[src/rtl/regfile_wport_arbiter_pkg.sv]
// ---------------------------------------------------------------------------
// regfile_wport_arbiter_pkg
// Shared CPU definitions for the register-file write-port arbiter:
//   REG_IDX_W / DATA_W / NUM_REGS : register index width, data width, count
//   reg_idx_t / data_t            : convenience types for the above
//   fifo_entry_t                  : one buffered MDU result {valid, rd, data}
//   rd_writes()                   : true when a destination index really
//                                   writes the register file (x0 never does)
// ---------------------------------------------------------------------------
package regfile_wport_arbiter_pkg;

    localparam int REG_IDX_W = 5;
    localparam int DATA_W    = 32;
    localparam int NUM_REGS  = 32;

    typedef logic [REG_IDX_W-1:0] reg_idx_t;
    typedef logic [DATA_W-1:0]    data_t;

    typedef struct packed {
        logic     valid;
        reg_idx_t rd;
        data_t    data;
    } fifo_entry_t;

    // Register 0 is hard-wired, so a write aimed at it is no write at all.
    function automatic logic rd_writes(input reg_idx_t rd);
        return (rd != '0);
    endfunction

endpackage

[src/rtl/regfile_wport_arbiter_fifo.sv]
// ---------------------------------------------------------------------------
// mdu_result_fifo
// Small shift-style buffer of multiply/divide results waiting for the
// register-file write port. Slot 0 is always the head; a pop shifts the
// remaining entries down by one.
//
// Ports:
//   clk, reset        : clock, asynchronous active-high reset
//   push_i/_rd_i/_data_i : append a result behind the surviving entries
//   pop_i             : drop the head (written or already invalidated)
//   kill_en_i/kill_rd_i : clear the valid bit of every entry with rd==kill_rd
//   head_o            : current head record
//   occupancy_o       : number of occupied slots (valid or invalidated)
//   entry_valid_o     : per-slot valid bits
//   entry_rd_o        : per-slot destination register
// ---------------------------------------------------------------------------
module mdu_result_fifo
    import regfile_wport_arbiter_pkg::*;
#(
    parameter int DEPTH = 2,
    parameter int OCC_W = $clog2(DEPTH + 1)
) (
    input  logic                   clk,
    input  logic                   reset,
    input  logic                   push_i,
    input  reg_idx_t               push_rd_i,
    input  data_t                  push_data_i,
    input  logic                   pop_i,
    input  logic                   kill_en_i,
    input  reg_idx_t               kill_rd_i,
    output fifo_entry_t            head_o,
    output logic [OCC_W-1:0]       occupancy_o,
    output logic [DEPTH-1:0]       entry_valid_o,
    output reg_idx_t [DEPTH-1:0]   entry_rd_o
);

    fifo_entry_t       slots_q [DEPTH];
    fifo_entry_t       slots_d [DEPTH];
    fifo_entry_t       killed  [DEPTH];
    fifo_entry_t       shifted [DEPTH];
    logic [OCC_W-1:0]  occ_q;
    logic [OCC_W-1:0]  occ_d;
    logic [OCC_W-1:0]  occ_after_pop;

    genvar gi;
    generate
        for (gi = 0; gi < DEPTH; gi++) begin : g_slot_out
            assign entry_valid_o[gi] = slots_q[gi].valid;
            assign entry_rd_o[gi]    = slots_q[gi].rd;
        end
    endgenerate

    assign head_o      = slots_q[0];
    assign occupancy_o = occ_q;

    always_comb begin
        // An invalidated entry keeps its slot until it reaches the head and
        // is popped; only its valid bit is cleared here.
        for (int i = 0; i < DEPTH; i++) begin
            killed[i] = slots_q[i];
            if (kill_en_i && slots_q[i].valid && (slots_q[i].rd == kill_rd_i)) begin
                killed[i].valid = 1'b0;
            end
        end

        for (int i = 0; i < DEPTH - 1; i++) begin
            shifted[i] = killed[i + 1];
        end
        shifted[DEPTH-1] = '0;

        occ_after_pop = occ_q - OCC_W'(pop_i);

        // A push lands right behind whatever survives the pop, so a
        // same-cycle pop+push keeps arrival order.
        for (int i = 0; i < DEPTH; i++) begin
            slots_d[i] = pop_i ? shifted[i] : killed[i];
            if (push_i && (occ_after_pop == OCC_W'(i))) begin
                slots_d[i].valid = 1'b1;
                slots_d[i].rd    = push_rd_i;
                slots_d[i].data  = push_data_i;
            end
        end

        occ_d = occ_after_pop + OCC_W'(push_i);
    end

    always_ff @(posedge clk or posedge reset) begin
        if (reset) begin
            occ_q <= '0;
            for (int i = 0; i < DEPTH; i++) begin
                slots_q[i] <= '0;
            end
        end else begin
            occ_q <= occ_d;
            for (int i = 0; i < DEPTH; i++) begin
                slots_q[i] <= slots_d[i];
            end
        end
    end

endmodule

[src/rtl/regfile_wport_arbiter.sv]
// ---------------------------------------------------------------------------
// regfile_wport_arbiter
// Shares the single register-file write port between the pipeline writeback
// stage and the multiply/divide unit. WB normally wins; MDU results that
// cannot be written immediately wait in mdu_result_fifo. A starve counter
// forces the buffered head through after STARVE_LIMIT consecutive WB wins,
// stalling WB for that cycle. A WB write kills older buffered results to the
// same register so they can never overwrite the younger value.
//
// Ports:
//   clk, reset                       : clock, asynchronous active-high reset
//   wb_valid/wb_rd/wb_data           : writeback request (rd 0 = no request)
//   wb_stall                         : WB must hold this cycle (forced MDU)
//   mdu_valid/mdu_rd/mdu_data        : MDU result offer
//   mdu_ready                        : MDU result accepted when valid&&ready
//   regWrite/WriteRegister/WriteData : register-file write port (combinational)
//   pending_mask                     : bit n set while a valid buffered
//                                      write to register n exists
// ---------------------------------------------------------------------------
module regfile_wport_arbiter
    import regfile_wport_arbiter_pkg::*;
#(
    parameter int FIFO_DEPTH   = 2,
    parameter int STARVE_LIMIT = 4
) (
    input  logic                  clk,
    input  logic                  reset,
    input  logic                  wb_valid,
    input  logic [REG_IDX_W-1:0]  wb_rd,
    input  logic [DATA_W-1:0]     wb_data,
    output logic                  wb_stall,
    input  logic                  mdu_valid,
    input  logic [REG_IDX_W-1:0]  mdu_rd,
    input  logic [DATA_W-1:0]     mdu_data,
    output logic                  mdu_ready,
    output logic                  regWrite,
    output logic [REG_IDX_W-1:0]  WriteRegister,
    output logic [DATA_W-1:0]     WriteData,
    output logic [NUM_REGS-1:0]   pending_mask
);

    localparam int               OCC_W     = $clog2(FIFO_DEPTH + 1);
    localparam logic [OCC_W-1:0] OCC_FULL  = OCC_W'(FIFO_DEPTH);
    localparam logic [2:0]       STARVE_AT = 3'(STARVE_LIMIT);

    fifo_entry_t                 head;
    logic [OCC_W-1:0]            occupancy;
    logic [FIFO_DEPTH-1:0]       entry_valid;
    reg_idx_t [FIFO_DEPTH-1:0]   entry_rd;

    logic [2:0] starve_q;
    logic [2:0] starve_d;

    logic wb_req;
    logic forced;
    logic wb_grant;
    logic head_grant;
    logic fifo_empty;
    logic any_valid;
    logic cut_through;
    logic mdu_accept;
    logic push;
    logic pop;

    // -----------------------------------------------------------------------
    // Grant decision
    // -----------------------------------------------------------------------
    assign wb_req     = wb_valid && rd_writes(wb_rd);
    assign fifo_empty = (occupancy == '0);
    assign any_valid  = |entry_valid;

    // Forcing needs a valid head to write; an invalidated head is popped
    // silently and the next entry becomes eligible one cycle later.
    assign forced     = wb_valid && head.valid && (starve_q == STARVE_AT);
    assign wb_grant   = wb_req && !forced;
    assign head_grant = !wb_grant && head.valid;
    // Bypass only when nothing is buffered at all, so results never pass an
    // older entry still sitting in the buffer.
    assign cut_through = !wb_grant && fifo_empty && mdu_valid;

    assign mdu_ready  = (occupancy < OCC_FULL);
    assign mdu_accept = mdu_valid && mdu_ready;
    assign push       = mdu_accept && !cut_through && rd_writes(mdu_rd);
    assign pop        = !fifo_empty && (head_grant || !head.valid);

    // -----------------------------------------------------------------------
    // Write port
    // -----------------------------------------------------------------------
    always_comb begin
        regWrite      = 1'b0;
        WriteRegister = '0;
        WriteData     = '0;
        if (wb_grant) begin
            regWrite      = 1'b1;
            WriteRegister = wb_rd;
            WriteData     = wb_data;
        end else if (head_grant) begin
            regWrite      = 1'b1;
            WriteRegister = head.rd;
            WriteData     = head.data;
        end else if (cut_through) begin
            regWrite      = rd_writes(mdu_rd);
            WriteRegister = mdu_rd;
            WriteData     = mdu_data;
        end
        // Request inputs are ignored entirely while reset is held.
        if (reset) begin
            regWrite = 1'b0;
        end
    end

    assign wb_stall = forced && !reset;

    // -----------------------------------------------------------------------
    // Starve counter
    // -----------------------------------------------------------------------
    always_comb begin
        starve_d = starve_q;
        if (!any_valid || head_grant) begin
            starve_d = '0;
        end else if (wb_grant && (starve_q != STARVE_AT)) begin
            starve_d = starve_q + 3'd1;
        end
    end

    always_ff @(posedge clk or posedge reset) begin
        if (reset) begin
            starve_q <= '0;
        end else begin
            starve_q <= starve_d;
        end
    end

    // -----------------------------------------------------------------------
    // Result buffer
    // -----------------------------------------------------------------------
    mdu_result_fifo #(
        .DEPTH (FIFO_DEPTH),
        .OCC_W (OCC_W)
    ) u_fifo (
        .clk           (clk),
        .reset         (reset),
        .push_i        (push),
        .push_rd_i     (mdu_rd),
        .push_data_i   (mdu_data),
        .pop_i         (pop),
        .kill_en_i     (wb_grant),
        .kill_rd_i     (wb_rd),
        .head_o        (head),
        .occupancy_o   (occupancy),
        .entry_valid_o (entry_valid),
        .entry_rd_o    (entry_rd)
    );

    // -----------------------------------------------------------------------
    // Pending mask: one OR-reduction of slot hits per architectural register
    // -----------------------------------------------------------------------
    genvar gi, gj;
    generate
        for (gi = 0; gi < NUM_REGS; gi++) begin : g_mask
            logic [FIFO_DEPTH-1:0] hit;
            for (gj = 0; gj < FIFO_DEPTH; gj++) begin : g_slot
                assign hit[gj] = entry_valid[gj] && (entry_rd[gj] == REG_IDX_W'(gi));
            end
            assign pending_mask[gi] = |hit;
        end
    endgenerate

endmodule
[config.mk]
export PLATFORM = ihp-sg13g2
export DESIGN_NAME = regfile_wport_arbiter
export DESIGN_NICKNAME = d
export VERILOG_FILES = /design/src/rtl/regfile_wport_arbiter_pkg.sv /design/src/rtl/regfile_wport_arbiter_fifo.sv /design/src/rtl/regfile_wport_arbiter.sv
export SDC_FILE = /design/constraint.sdc
export NUM_CORES = 1
export LEC_CHECK = 0
export BUFFER_PORTS_ARGS = -buffer_cell sg13g2_buf_2
export CORE_ASPECT_RATIO = 0.75
export CORE_MARGIN = 18
export CORE_UTILIZATION = 59
export CTS_BUF_LIST = sg13g2_buf_16
export DETAILED_ROUTE_END_ITERATION = 10
export PLACE_DENSITY_LB_ADDON = 0.05
export SYNTH_ARGS = -nofsm -noshare
export SYNTH_HDL_FRONTEND = slang
export SYNTH_SLANG_ARGS = --single-unit
[constraint.sdc]
create_clock -name clk -period 4.2 [get_ports clk]
set_input_delay 0.84 -clock clk [delete_from_list [all_inputs] [get_ports clk]]
set_output_delay 0.84 -clock clk [all_outputs]
set_load 0.01 [all_outputs]
### Yosys cells after proc, flatten, opt, wreduce, memory -nomap -nowiden

Index checks and enable logic that the tools add are counted.

| cells by class | value |
|---|---|
| div/mod/pow operators | 0 |
| multiply operators | 0 |
| add/subtract/negate cells | 3 |
| bitwise logic cells | 0 |
| equal/unequal tests | 67 |
| mux-type cells | 18 |
| reductions and logical operators | 135 |
| order comparisons | 1 |
| shift-type cells | 0 |

Operators with widths:

| operator | count |
|---|---|
| $eq A5 B5 Y1 const B | 32 |
| $mux W38 | 4 |
| $mux W32 | 3 |
| $logic_and A1 B1 Y1 | 83 |
| $eq A5 B4 Y1 const B | 16 |
| $reduce_or A2 Y1 | 33 |
| $eq A5 B3 Y1 const B | 8 |
| $eq A5 B2 Y1 const B | 4 |
| $mux W5 | 3 |
| $eq A5 B1 Y1 const B | 2 |
| $eq A5 B5 Y1 | 2 |
| $logic_not A5 Y1 | 2 |
| $reduce_bool A5 Y1 | 2 |
| $logic_not A1 Y1 | 7 |
| $mux W1 | 6 |
| $mux W3 | 2 |
| $reduce_bool A2 Y1 | 3 |
| $logic_not A2 Y1 | 2 |
| $add A3 B1 Y3 const B | 1 |
| $eq A3 B3 Y1 const B | 1 |
| $ne A3 B3 Y1 const B | 1 |
| $reduce_bool A3 Y1 | 1 |
| $add A2 B1 Y2 | 1 |
| $eq A2 B1 Y1 const B | 1 |
| 3 further kinds | 4 |

| storage, ports and cells | value |
|---|---|
| memory bits (read-only) | 0 |
| register bits after elaboration | 81 |
| output and inout bits | 72 |
| input port bits | 78 |
| memories kept | 0 |
| bits in latches | 0 |
| logic and storage cells | 232 |
| memory bits (writable) | 0 |

### Longest topological paths before layout

Gate-level depths: netlist of the first run.

| depth | value |
|---|---|
| word-level depth | 12 |
| depth in mapped cells | 10 |
| depth with buffers taken out | 5 |

### Cells and area by module

Synthesis of the first run repeated with hierarchy kept, for this count alone.

| unflattened totals | value |
|---|---|
| cell total of the unflattened synthesis | 719 |
| area total of the unflattened synthesis | 10113.3 um^2 |

By module, submodules not included:

| module | cells an instance | area each (um^2) | times used |
|---|---|---|---|
| mdu_result_fifo | 408 | 7148.6 | 1 |
| regfile_wport_arbiter | 311 | 2964.7 | 1 |

### Worst setup path after synthesis of the first run

Ideal clock, no wire load.

| timing path | value |
|---|---|
| path type | input to output |
| start | in wb_rd[2] |
| end | out WriteRegister[0] |
| data required time | 3.360 ns |
| cell stages on the path | 7 |
| arrival | 1.723 ns |
| path buffers | 2 |
| slack | 1.637 ns |
| cell sequence | nor4_2 > a21oi_1 > nor3_1 > buf_2 > buf_8 > a22oi_1 > nand2_1 |

| between the ends | value |
|---|---|
| word-level cells in the longest chain between the ends | 9 |
| elaborated cells between the ends (all ways) | 10 |
| those cells by class | mux (3); reduce/logical (7) |

RTL lines:

| what | line | RTL |
|---|---|---|
| from (decl) | regfile_wport_arbiter.sv:29 | `input logic [REG_IDX_W-1:0] wb_rd,` |
| $reduce_bool A5 Y1 (*) | regfile_wport_arbiter_pkg.sv:27 | `return (rd != '0);` |
| $logic_and A1 B1 Y1 (*) | regfile_wport_arbiter.sv:68 | `assign wb_req = wb_valid && rd_writes(wb_rd);` |
| $logic_and A1 B1 Y1 (*) | regfile_wport_arbiter.sv:75 | `assign wb_grant = wb_req && !forced;` |
| $logic_not A1 Y1 | regfile_wport_arbiter.sv:76, regfile_wport_arbiter.sv:79 |  |
| $logic_and A1 B1 Y1 (2 in series) | regfile_wport_arbiter.sv:79 | `assign cut_through = !wb_grant && fifo_empty && mdu_valid;` |
| $mux W5 | regfile_wport_arbiter.sv:101 | `end else if (cut_through) begin` |
| $mux W5 | regfile_wport_arbiter.sv:97 | `end else if (head_grant) begin` |
| $mux W5 (*) | regfile_wport_arbiter.sv:93 | `if (wb_grant) begin` |
| to (decl) | regfile_wport_arbiter.sv:37 | `output logic [REG_IDX_W-1:0] WriteRegister,` |

Mark *: on every way between the ends. The rest lies on a longest branch, timed or not.

### Final worst setup path of the first run

| timing path | value |
|---|---|
| start | in wb_rd[2] |
| end | out WriteData[7] |

| between the ends | value |
|---|---|
| word-level cells in the longest chain between the ends | 9 |
| elaborated cells between the ends (all ways) | 10 |
| those cells by class | mux (3); reduce/logical (7) |

RTL lines:

| what | line | RTL |
|---|---|---|
| $reduce_bool A5 Y1 (*) | regfile_wport_arbiter_pkg.sv:27 |  |
| $logic_and A1 B1 Y1 (*) | regfile_wport_arbiter.sv:68 |  |
| $logic_and A1 B1 Y1 (*) | regfile_wport_arbiter.sv:75 |  |
| $logic_not A1 Y1 | regfile_wport_arbiter.sv:76, regfile_wport_arbiter.sv:79 |  |
| $logic_and A1 B1 Y1 (2 in series) | regfile_wport_arbiter.sv:79 |  |
| $mux W32 | regfile_wport_arbiter.sv:101 |  |
| $mux W32 | regfile_wport_arbiter.sv:97 |  |
| $mux W32 (*) | regfile_wport_arbiter.sv:93 |  |
| to (decl) | regfile_wport_arbiter.sv:38 | `output logic [DATA_W-1:0] WriteData,` |

Marked as above.

==> reports/qor.csv, run 1 <==
stage;metric;value;unit
outcome;outcome;complete, but fails checks;
outcome;failing checks;max-fanout violations;
timing;final count of pins violating max slew;0;
clock_tree;Num Clock Sinks;81;
detailed_routing;Metal3 routed WL;9840;um
final_layout;nets;862;
clock_tree;CTS tree;done;
global_route;GRT overflow;0;
hold_path;hold depth;2;
clock_tree;CTS Buf Count;17;
floorplan;Starting Density;60.6;%
final_layout;Final Instance Area;0.0114;mm2
global_route;routing usage on Metal3;17.7;%
detailed_routing;antenna-violating nets left;0;
synthesis;Seq cells post-synth;81;
timing;Worst-Margin Slew;413;ps
global_route;grt Metal4 use;0;%
setup_path;R2R Path End;u_fifo.head_o[20];
detailed_routing;Residual DRC;0;
synthesis;most common cell in the netlist;nand2_1;
global_route;vias in the first global route;5194;
clock_tree;Worst-Skew Late Latency;210;ps
detailed_routing;wl on Metal2;11200;um
hold_path;Hold Path Class;reg2reg;
placed_design;IO Port Bufs;149;
global_route;first-pass GRT wire length;34400;um
final_layout;P&R area growth vs syn;22.9;%
power;Leak Pwr;322;nW
synthesis;sequential fraction of the synthesis area;42.8;%
synthesis;Post-Syn Instances;601;
synthesis;Ys Warns;1;
timing;Final period util;79.5;%
setup_path;r2r startpoint;u_fifo.entry_valid_o[0];
final_layout;ANT cells;0;
detailed_routing;post-DR wirelength/cell;27.1;um
synthesis;predominant post-synthesis flop cell;dfrbpq_1;
setup_path;Crit path arrival time;2500;ps
timing;f_max;299;MHz
floorplan;Std-Cell Core Area;0.0153;mm2
clock_tree;clock-pin slew on the worst setup and hold paths;20;ps
timing;WHS;290;ps
timing;Final Hold Viols;0;
timing;Worst Skew;4.53;ps
detailed_routing;Vias;4919;
global_route;initial antenna violation count;0;
synthesis;Synth Area per Inst;15.4;um2
setup_path;setup slack, reg-to-reg;1970;ps
timing;Slew HR;83.5;%
floorplan;tapcell count;0;
synthesis;post-synthesis cell area;0.00927;mm2
detailed_routing;first-pass detailed-route iteration total;4;
floorplan;num rows;28;
setup_path;Worst EP required;3360;ps
synthesis;list of most frequent post-synthesis cells;nand2_1, dfrbpq_1, mux2_1, o21ai_1, a22oi_1;
floorplan;die width;181;um
synthesis;Netlist cell types;30;
setup_path;Worst Reg2Reg Path Length in Cells;8;
clock_tree;hold bufs inserted after CTS;0;
placed_design;post-placement setup slack;872;ps
flow_run;max_cap viols;0;
hold_path;hold wc startpoint;u_fifo.killed[3];
floorplan;Die H;145;um
synthesis;Yosys top cell area share;42.8;%
detailed_routing;WL Metal4;569;um
clock_tree;root buffer cell;buf_16;
global_route;GR peak layer;Metal2;
clock_tree;clock tree buffer depth;2;
timing;Period minus WS final;3340;ps
power;PD cells;313;mW/mm2
timing;final-report setup violation count;0;
detailed_routing;final WL;21600;um
floorplan;num ports;150;
setup_path;CP startpoint kind;primary input;
detailed_routing;initial drt markers;295;
setup_path;worst-path maximum fanout;8;
placed_design;gpl congestion;0.537;
global_route;GRT Metal2 Usage;27.6;%
synthesis;largest area contributor in the synthesized netlist;dfrbpq_1;
power;VDD IR max;4.28;mV
timing;max-fanout violation count;1;
setup_path;critical path class;in2out;
synthesis;top post-synthesis cells by area;dfrbpq_1, mux2_1, nand2_1, o21ai_1, a22oi_1;
clock_tree;CTS-repair resized insts;0;
placed_design;Placement Cell Area;0.0105;mm2
hold_path;Hold Path End;u_fifo.killed[3];
power;overall power;0.00356;W
clock_tree;postcts setup bufs;0;
timing;Final WS setup;859;ps
final_layout;share of layout cells above drive strength 1;21.3;%
synthesis;Syn Nets;679;
placed_design;DPL Wire Length;16900;um
global_route;largest net degree at the start of global routing;17;
global_route;GRT Total Usage;11.0;%
floorplan;die area;0.0261;mm2
clock_tree;H-tree depth;4;
setup_path;Critical Path Sink Type;output port;
detailed_routing;Via-to-Cell Ratio;6.17;
timing;TNS Setup;0;ps
timing;RSZ-0062 raised after global routing;no;
final_layout;Filler Cell Count;702;
==> layer usage <==
metal   vias up  share of wire (%)
Metal5        -              0.060
Metal1     2493                  -
Metal4        2                2.6
Metal3      122                 46
Metal2     2302                 52
==> sequential cells by signal (all words and copies together) (netlist names) <==
signal and flops:
u_fifo.occupancy_o 2, u_fifo.entry_valid_o 2, u_fifo.head_o 32, u_fifo.killed 32, u_fifo.entry_rd_o 10, starve_q 3
==> cell type report <==
class	instances	area, um2	share of cell area (%)
inverter	13	70.8	0.621
timing repair buffer	210	1790	15.8
clock buffer	17	771	6.77
sequential	81	3970	34.8
clock inverter	15	81.6	0.717
multi-input combinational	461	4700	41.3
==> per-stage QoR <==
| step | utilization [%] | std cells |
|---|---|---|
| 2_1_floorplan | - | 601 |
| 3_3_place_gp | 68.9 | 765 |
| 3_5_place_dp | 68.9 | 765 |
| 4_1_cts | 74.5 | 797 |
| 5_1_grt | 74.5 | 797 |
| 6_report | 74.5 | 797 |
==> worst max-delay path, stage by stage <==
cell and delay (ps):
buf_2 90, nor4_2 220, a21oi_1 260, nor3_1 360, buf_1 250, buf_1 200
a22oi_1 120, nand2_1 70, buf_2 100
==> cell usage in the layout, fill, tap and decap left out <==
cell	count
nor3_1	5
and4_1	1
nand4_1	5
nor2_2	2
nor4_1	2
buf_16	17
and2_1	1
xnor2_1	7
dfrbpq_1	81
a21o_1	3
or3_1	1
nand2_1	179
or2_1	2
nor2_1	19
buf_1	61
o21ai_1	72
nor2b_1	6
mux2_1	75
buf_2	149
nand2b_1	18
inv_1	28
nand3_1	10
a21oi_1	6
xor2_1	5
nor4_2	1
a22oi_1	37
and3_2	1
a221oi_1	3
==> how the worst max path moves through the flow <==
stage	startpoint	endpoint	depth (start not counted)
2_1_floorplan	wb_rd[2]	WriteRegister[0]	7
3_3_place_gp	wb_rd[2]	WriteData[25]	9
3_5_place_dp	wb_rd[2]	WriteData[7]	9
4_1_cts	wb_rd[2]	WriteData[7]	9
5_1_grt	wb_rd[2]	WriteData[7]	9
6_report	wb_rd[2]	WriteData[7]	9
==> cell families (layout without fill, tap and decap cells) <==
family,after synthesis,in the layout,share of synthesized area [%]
buffers and inverters,59,255,6.42
muxes,75,75,14.7
AOI/OAI and AO/OA,121,121,12.8
DFF,81,81,42.8
and+or+nand+nor,253,253,21.3
xor gates and xnor gates,12,12,1.88
==> where the power goes <==
group,internal [W],total [W],switching [W]
sequential,0.00146,0.00160,0.000146
clock,0.000594,0.000854,0.000260
combinational,0.000548,0.00111,0.000557
total,0.00260,0.00356,0.000962
No activity file was read; power rests on OpenSTA's default activity.
==> run 2: changes to the inputs <==
--- a/config.mk
+++ b/config.mk
@@ -8,7 +8,7 @@
 export BUFFER_PORTS_ARGS = -buffer_cell sg13g2_buf_2
 export CORE_ASPECT_RATIO = 0.75
 export CORE_MARGIN = 18
-export CORE_UTILIZATION = 59
+export CORE_UTILIZATION = 49
 export CTS_BUF_LIST = sg13g2_buf_16
 export DETAILED_ROUTE_END_ITERATION = 10
 export PLACE_DENSITY_LB_ADDON = 0.05
==> constraint.sdc (replaced) <==
create_clock -name clk -period 2.8 [get_ports clk]
set_input_delay 0.56 -clock clk [delete_from_list [all_inputs] [get_ports clk]]
set_output_delay 0.56 -clock clk [all_outputs]
set_load 0.01 [all_outputs]
==> run 2 against run 1 <==
The flow still finishes with violations (max-fanout violations). Largest cell class unchanged. Sequential power grew 50%. Global-route usage decreased by 1.6 points. Flip-flop and latch count did not move.
==> reports/qor.csv, run 2 (synthesized netlist as in run 1, its figures left out) <==
stage;metric;value;unit;change
outcome;outcome;complete, but fails checks;;
outcome;failing checks;max-fanout violations;;
clock_tree;clock-pin slew on the worst setup and hold paths;20;ps;about the same
final_layout;nets;869;;+0.81%
floorplan;die area;0.0302;mm2;+16%
detailed_routing;antenna-violating nets left;0;;unchanged
detailed_routing;post-DR wirelength/cell;26.0;um;-4.0%
global_route;largest net degree at the start of global routing;17;;unchanged
final_layout;ANT cells;0;;unchanged
setup_path;slowest stage delay, CP;250;ps;-110 ps
global_route;initial antenna violation count;0;;unchanged
global_route;vias in the first global route;5141;;-1.0%
placed_design;post-placement setup slack;293;ps;-579 ps
detailed_routing;Vias;4689;;-4.7%
setup_path;r2r startpoint;u_fifo.entry_valid_o[0];;
setup_path;CP max-delay cell;nor4_2;;
clock_tree;Num Clock Sinks;81;;unchanged
setup_path;critical path class;in2out;;
timing;final-report setup violation count;0;;unchanged
floorplan;num rows;31;;+11%
detailed_routing;initial drt markers;255;;-14%
timing;Worst-Margin Slew;512;ps;+98.7 ps
floorplan;Starting Density;49.9;%;-11 points
timing;TNS Setup;0;ps;unchanged
detailed_routing;Residual DRC;0;;unchanged
final_layout;P&R area growth vs syn;23.8;%;
timing;max-fanout violation count;1;;unchanged
final_layout;most used cells in the layout excluding fill and tap cells;nand2_1, buf_2, dfrbpq_1;;
timing;Worst Skew;5.95;ps;+1.42 ps
flow_run;max_cap viols;0;;unchanged
setup_path;worst-path maximum fanout;8;;unchanged
detailed_routing;first-pass detailed-route iteration total;4;;unchanged
placed_design;IO Port Bufs;149;;unchanged
power;Leak Pwr;515;nW;+60%
detailed_routing;final WL;20900;um;-3.2%
floorplan;Die H;155;um;+7.3%
floorplan;num ports;150;;unchanged
clock_tree;CTS-repair resized insts;0;;unchanged
final_layout;filler-free cell count of the finished design;804;;+0.88%
timing;Period minus WS final;2480;ps;
setup_path;CP Launch Point;wb_rd[2];;
final_layout;commonest non-fill, non-tap cell in the layout;nand2_1;;
floorplan;Std-Cell Core Area;0.0186;mm2;+21%
setup_path;Crit path arrival time;1920;ps;-580 ps
final_layout;Final Instance Area;0.0115;mm2;+0.76%
floorplan;die width;195;um;+7.8%
timing;Final period util;88.7;%;
timing;Slew HR;79.6;%;-3.9 points
timing;RSZ-0062 raised after global routing;no;;
placed_design;placed cell count;771;;+0.78%
floorplan;tapcell count;0;;unchanged
hold_path;Hold Path Class;reg2reg;;
clock_tree;CTS Buf Count;17;;unchanged
placed_design;Placement Cell Area;0.0106;mm2;+0.76%
timing;Final Hold Viols;0;;unchanged
clock_tree;CTS tree;done;;
timing;final count of pins violating max slew;0;;unchanged
final_layout;Filler Cell Count;1002;;+43%
detailed_routing;Via-to-Cell Ratio;5.83;;-5.5%
timing;f_max;403;MHz;
final_layout;share of layout cells above drive strength 1;22.6;%;+1.3 points
clock_tree;hold bufs inserted after CTS;0;;unchanged
placed_design;gpl congestion;0.548;;+2.0%
placed_design;DPL Wire Length;16600;um;-1.5%
clock_tree;postcts setup bufs;0;;unchanged
global_route;GRT overflow;0;;unchanged
setup_path;Worst Path Buf+Inv;4;;unchanged
timing;Final WS setup;316;ps;-543 ps
power;VDD IR max;7.40;mV;+73%
setup_path;Critical Path Sink Type;output port;;
setup_path;Worst EP required;2240;ps;-1120 ps
setup_path;Crit path max-delay family;buffers and inverters;;
clock_tree;clock tree buffer depth;2;;unchanged
setup_path;Top cell by count, worst path;buf_2;;
hold_path;hold wc startpoint;u_fifo.killed[15];;
global_route;GRT Total Usage;9.42;%;-1.6 points
power;PD cells;464;mW/mm2;+48%
clock_tree;H-tree depth;4;;unchanged
setup_path;critical path cell sequence;buf_2 > nor4_2 > a21oi_1 > nor3_1 > buf_2 > buf_1 > a22oi_1 > nand2_1 > buf_2;;
setup_path;CP startpoint kind;primary input;;
clock_tree;Worst-Skew Late Latency;210;ps;about the same
clock_tree;root buffer cell;buf_16;;
global_route;first-pass GRT wire length;33700;um;-1.8%
==> run 2: changes by cell type in the layout (fill, tap and decap cells not counted), sizes merged <==
cell,before,now
buf,227,234
==> run 2: area by class of cell <==
| cell class | count | area (um2) | area share, % |
|---|---|---|---|
| multi-input combinational | 461 | 4700 | 41.0 |
| sequential | 81 | 3970 | 34.6 |
| inverter | 13 | 70.8 | 0.617 |
| timing repair buffer | 217 | 1880 | 16.4 |
| clock inverter | 15 | 81.6 | 0.711 |
| clock buffer | 17 | 771 | 6.72 |
==> run 2: where the power goes <==
| part | internal [W] | switching, W | total (W) |
|---|---|---|---|
| clock | 0.000891 | 0.000382 | 0.00127 |
| combinational | 0.000840 | 0.000812 | 0.00165 |
| sequential | 0.00218 | 0.000216 | 0.00240 |
| total | 0.00391 | 0.00141 | 0.00532 |
==> run 2: worst min-delay path, stage by stage (launching register included) <==
cell	delay (ps)
dfrbpq_1	170
nand2_1	40
o21ai_1	50
==> run 2: routing by layer <==
metal   vias to the layer above  GRT usage (%)  routed length [um]  part of all wire (%)
Metal1                     2505              -                   -                     -
Metal2                     2117           22.5               10600                    51
Metal3                       67           16.0                9980                    48
Metal4                        0              0                 315                   1.5
Metal5                        -              0                   0                     0
==> run 2: through the flow <==
stage          hold WS (ps)  util (%)  total power [W]
4_1_cts                 293      61.8          0.00535
2_1_floorplan           272         -          0.00361
5_1_grt                 305      61.8          0.00561
3_5_place_dp            285      57.2          0.00406
6_report                292      61.8          0.00532
3_3_place_gp            281      57.2          0.00401
==> run 2: final timing paths <==
kind                       depth (start not counted)                      end  slack, ps
max                                                9            WriteData[13]        320
min                                                2        u_fifo.killed[15]        290
max reg2reg                                        7        u_fifo.head_o[13]        920
min reg2reg                                        2        u_fifo.killed[15]        290
max in group asynchronous                          5        u_fifo.killed[31]       1390
min in group asynchronous                          2  u_fifo.entry_valid_o[1]        690
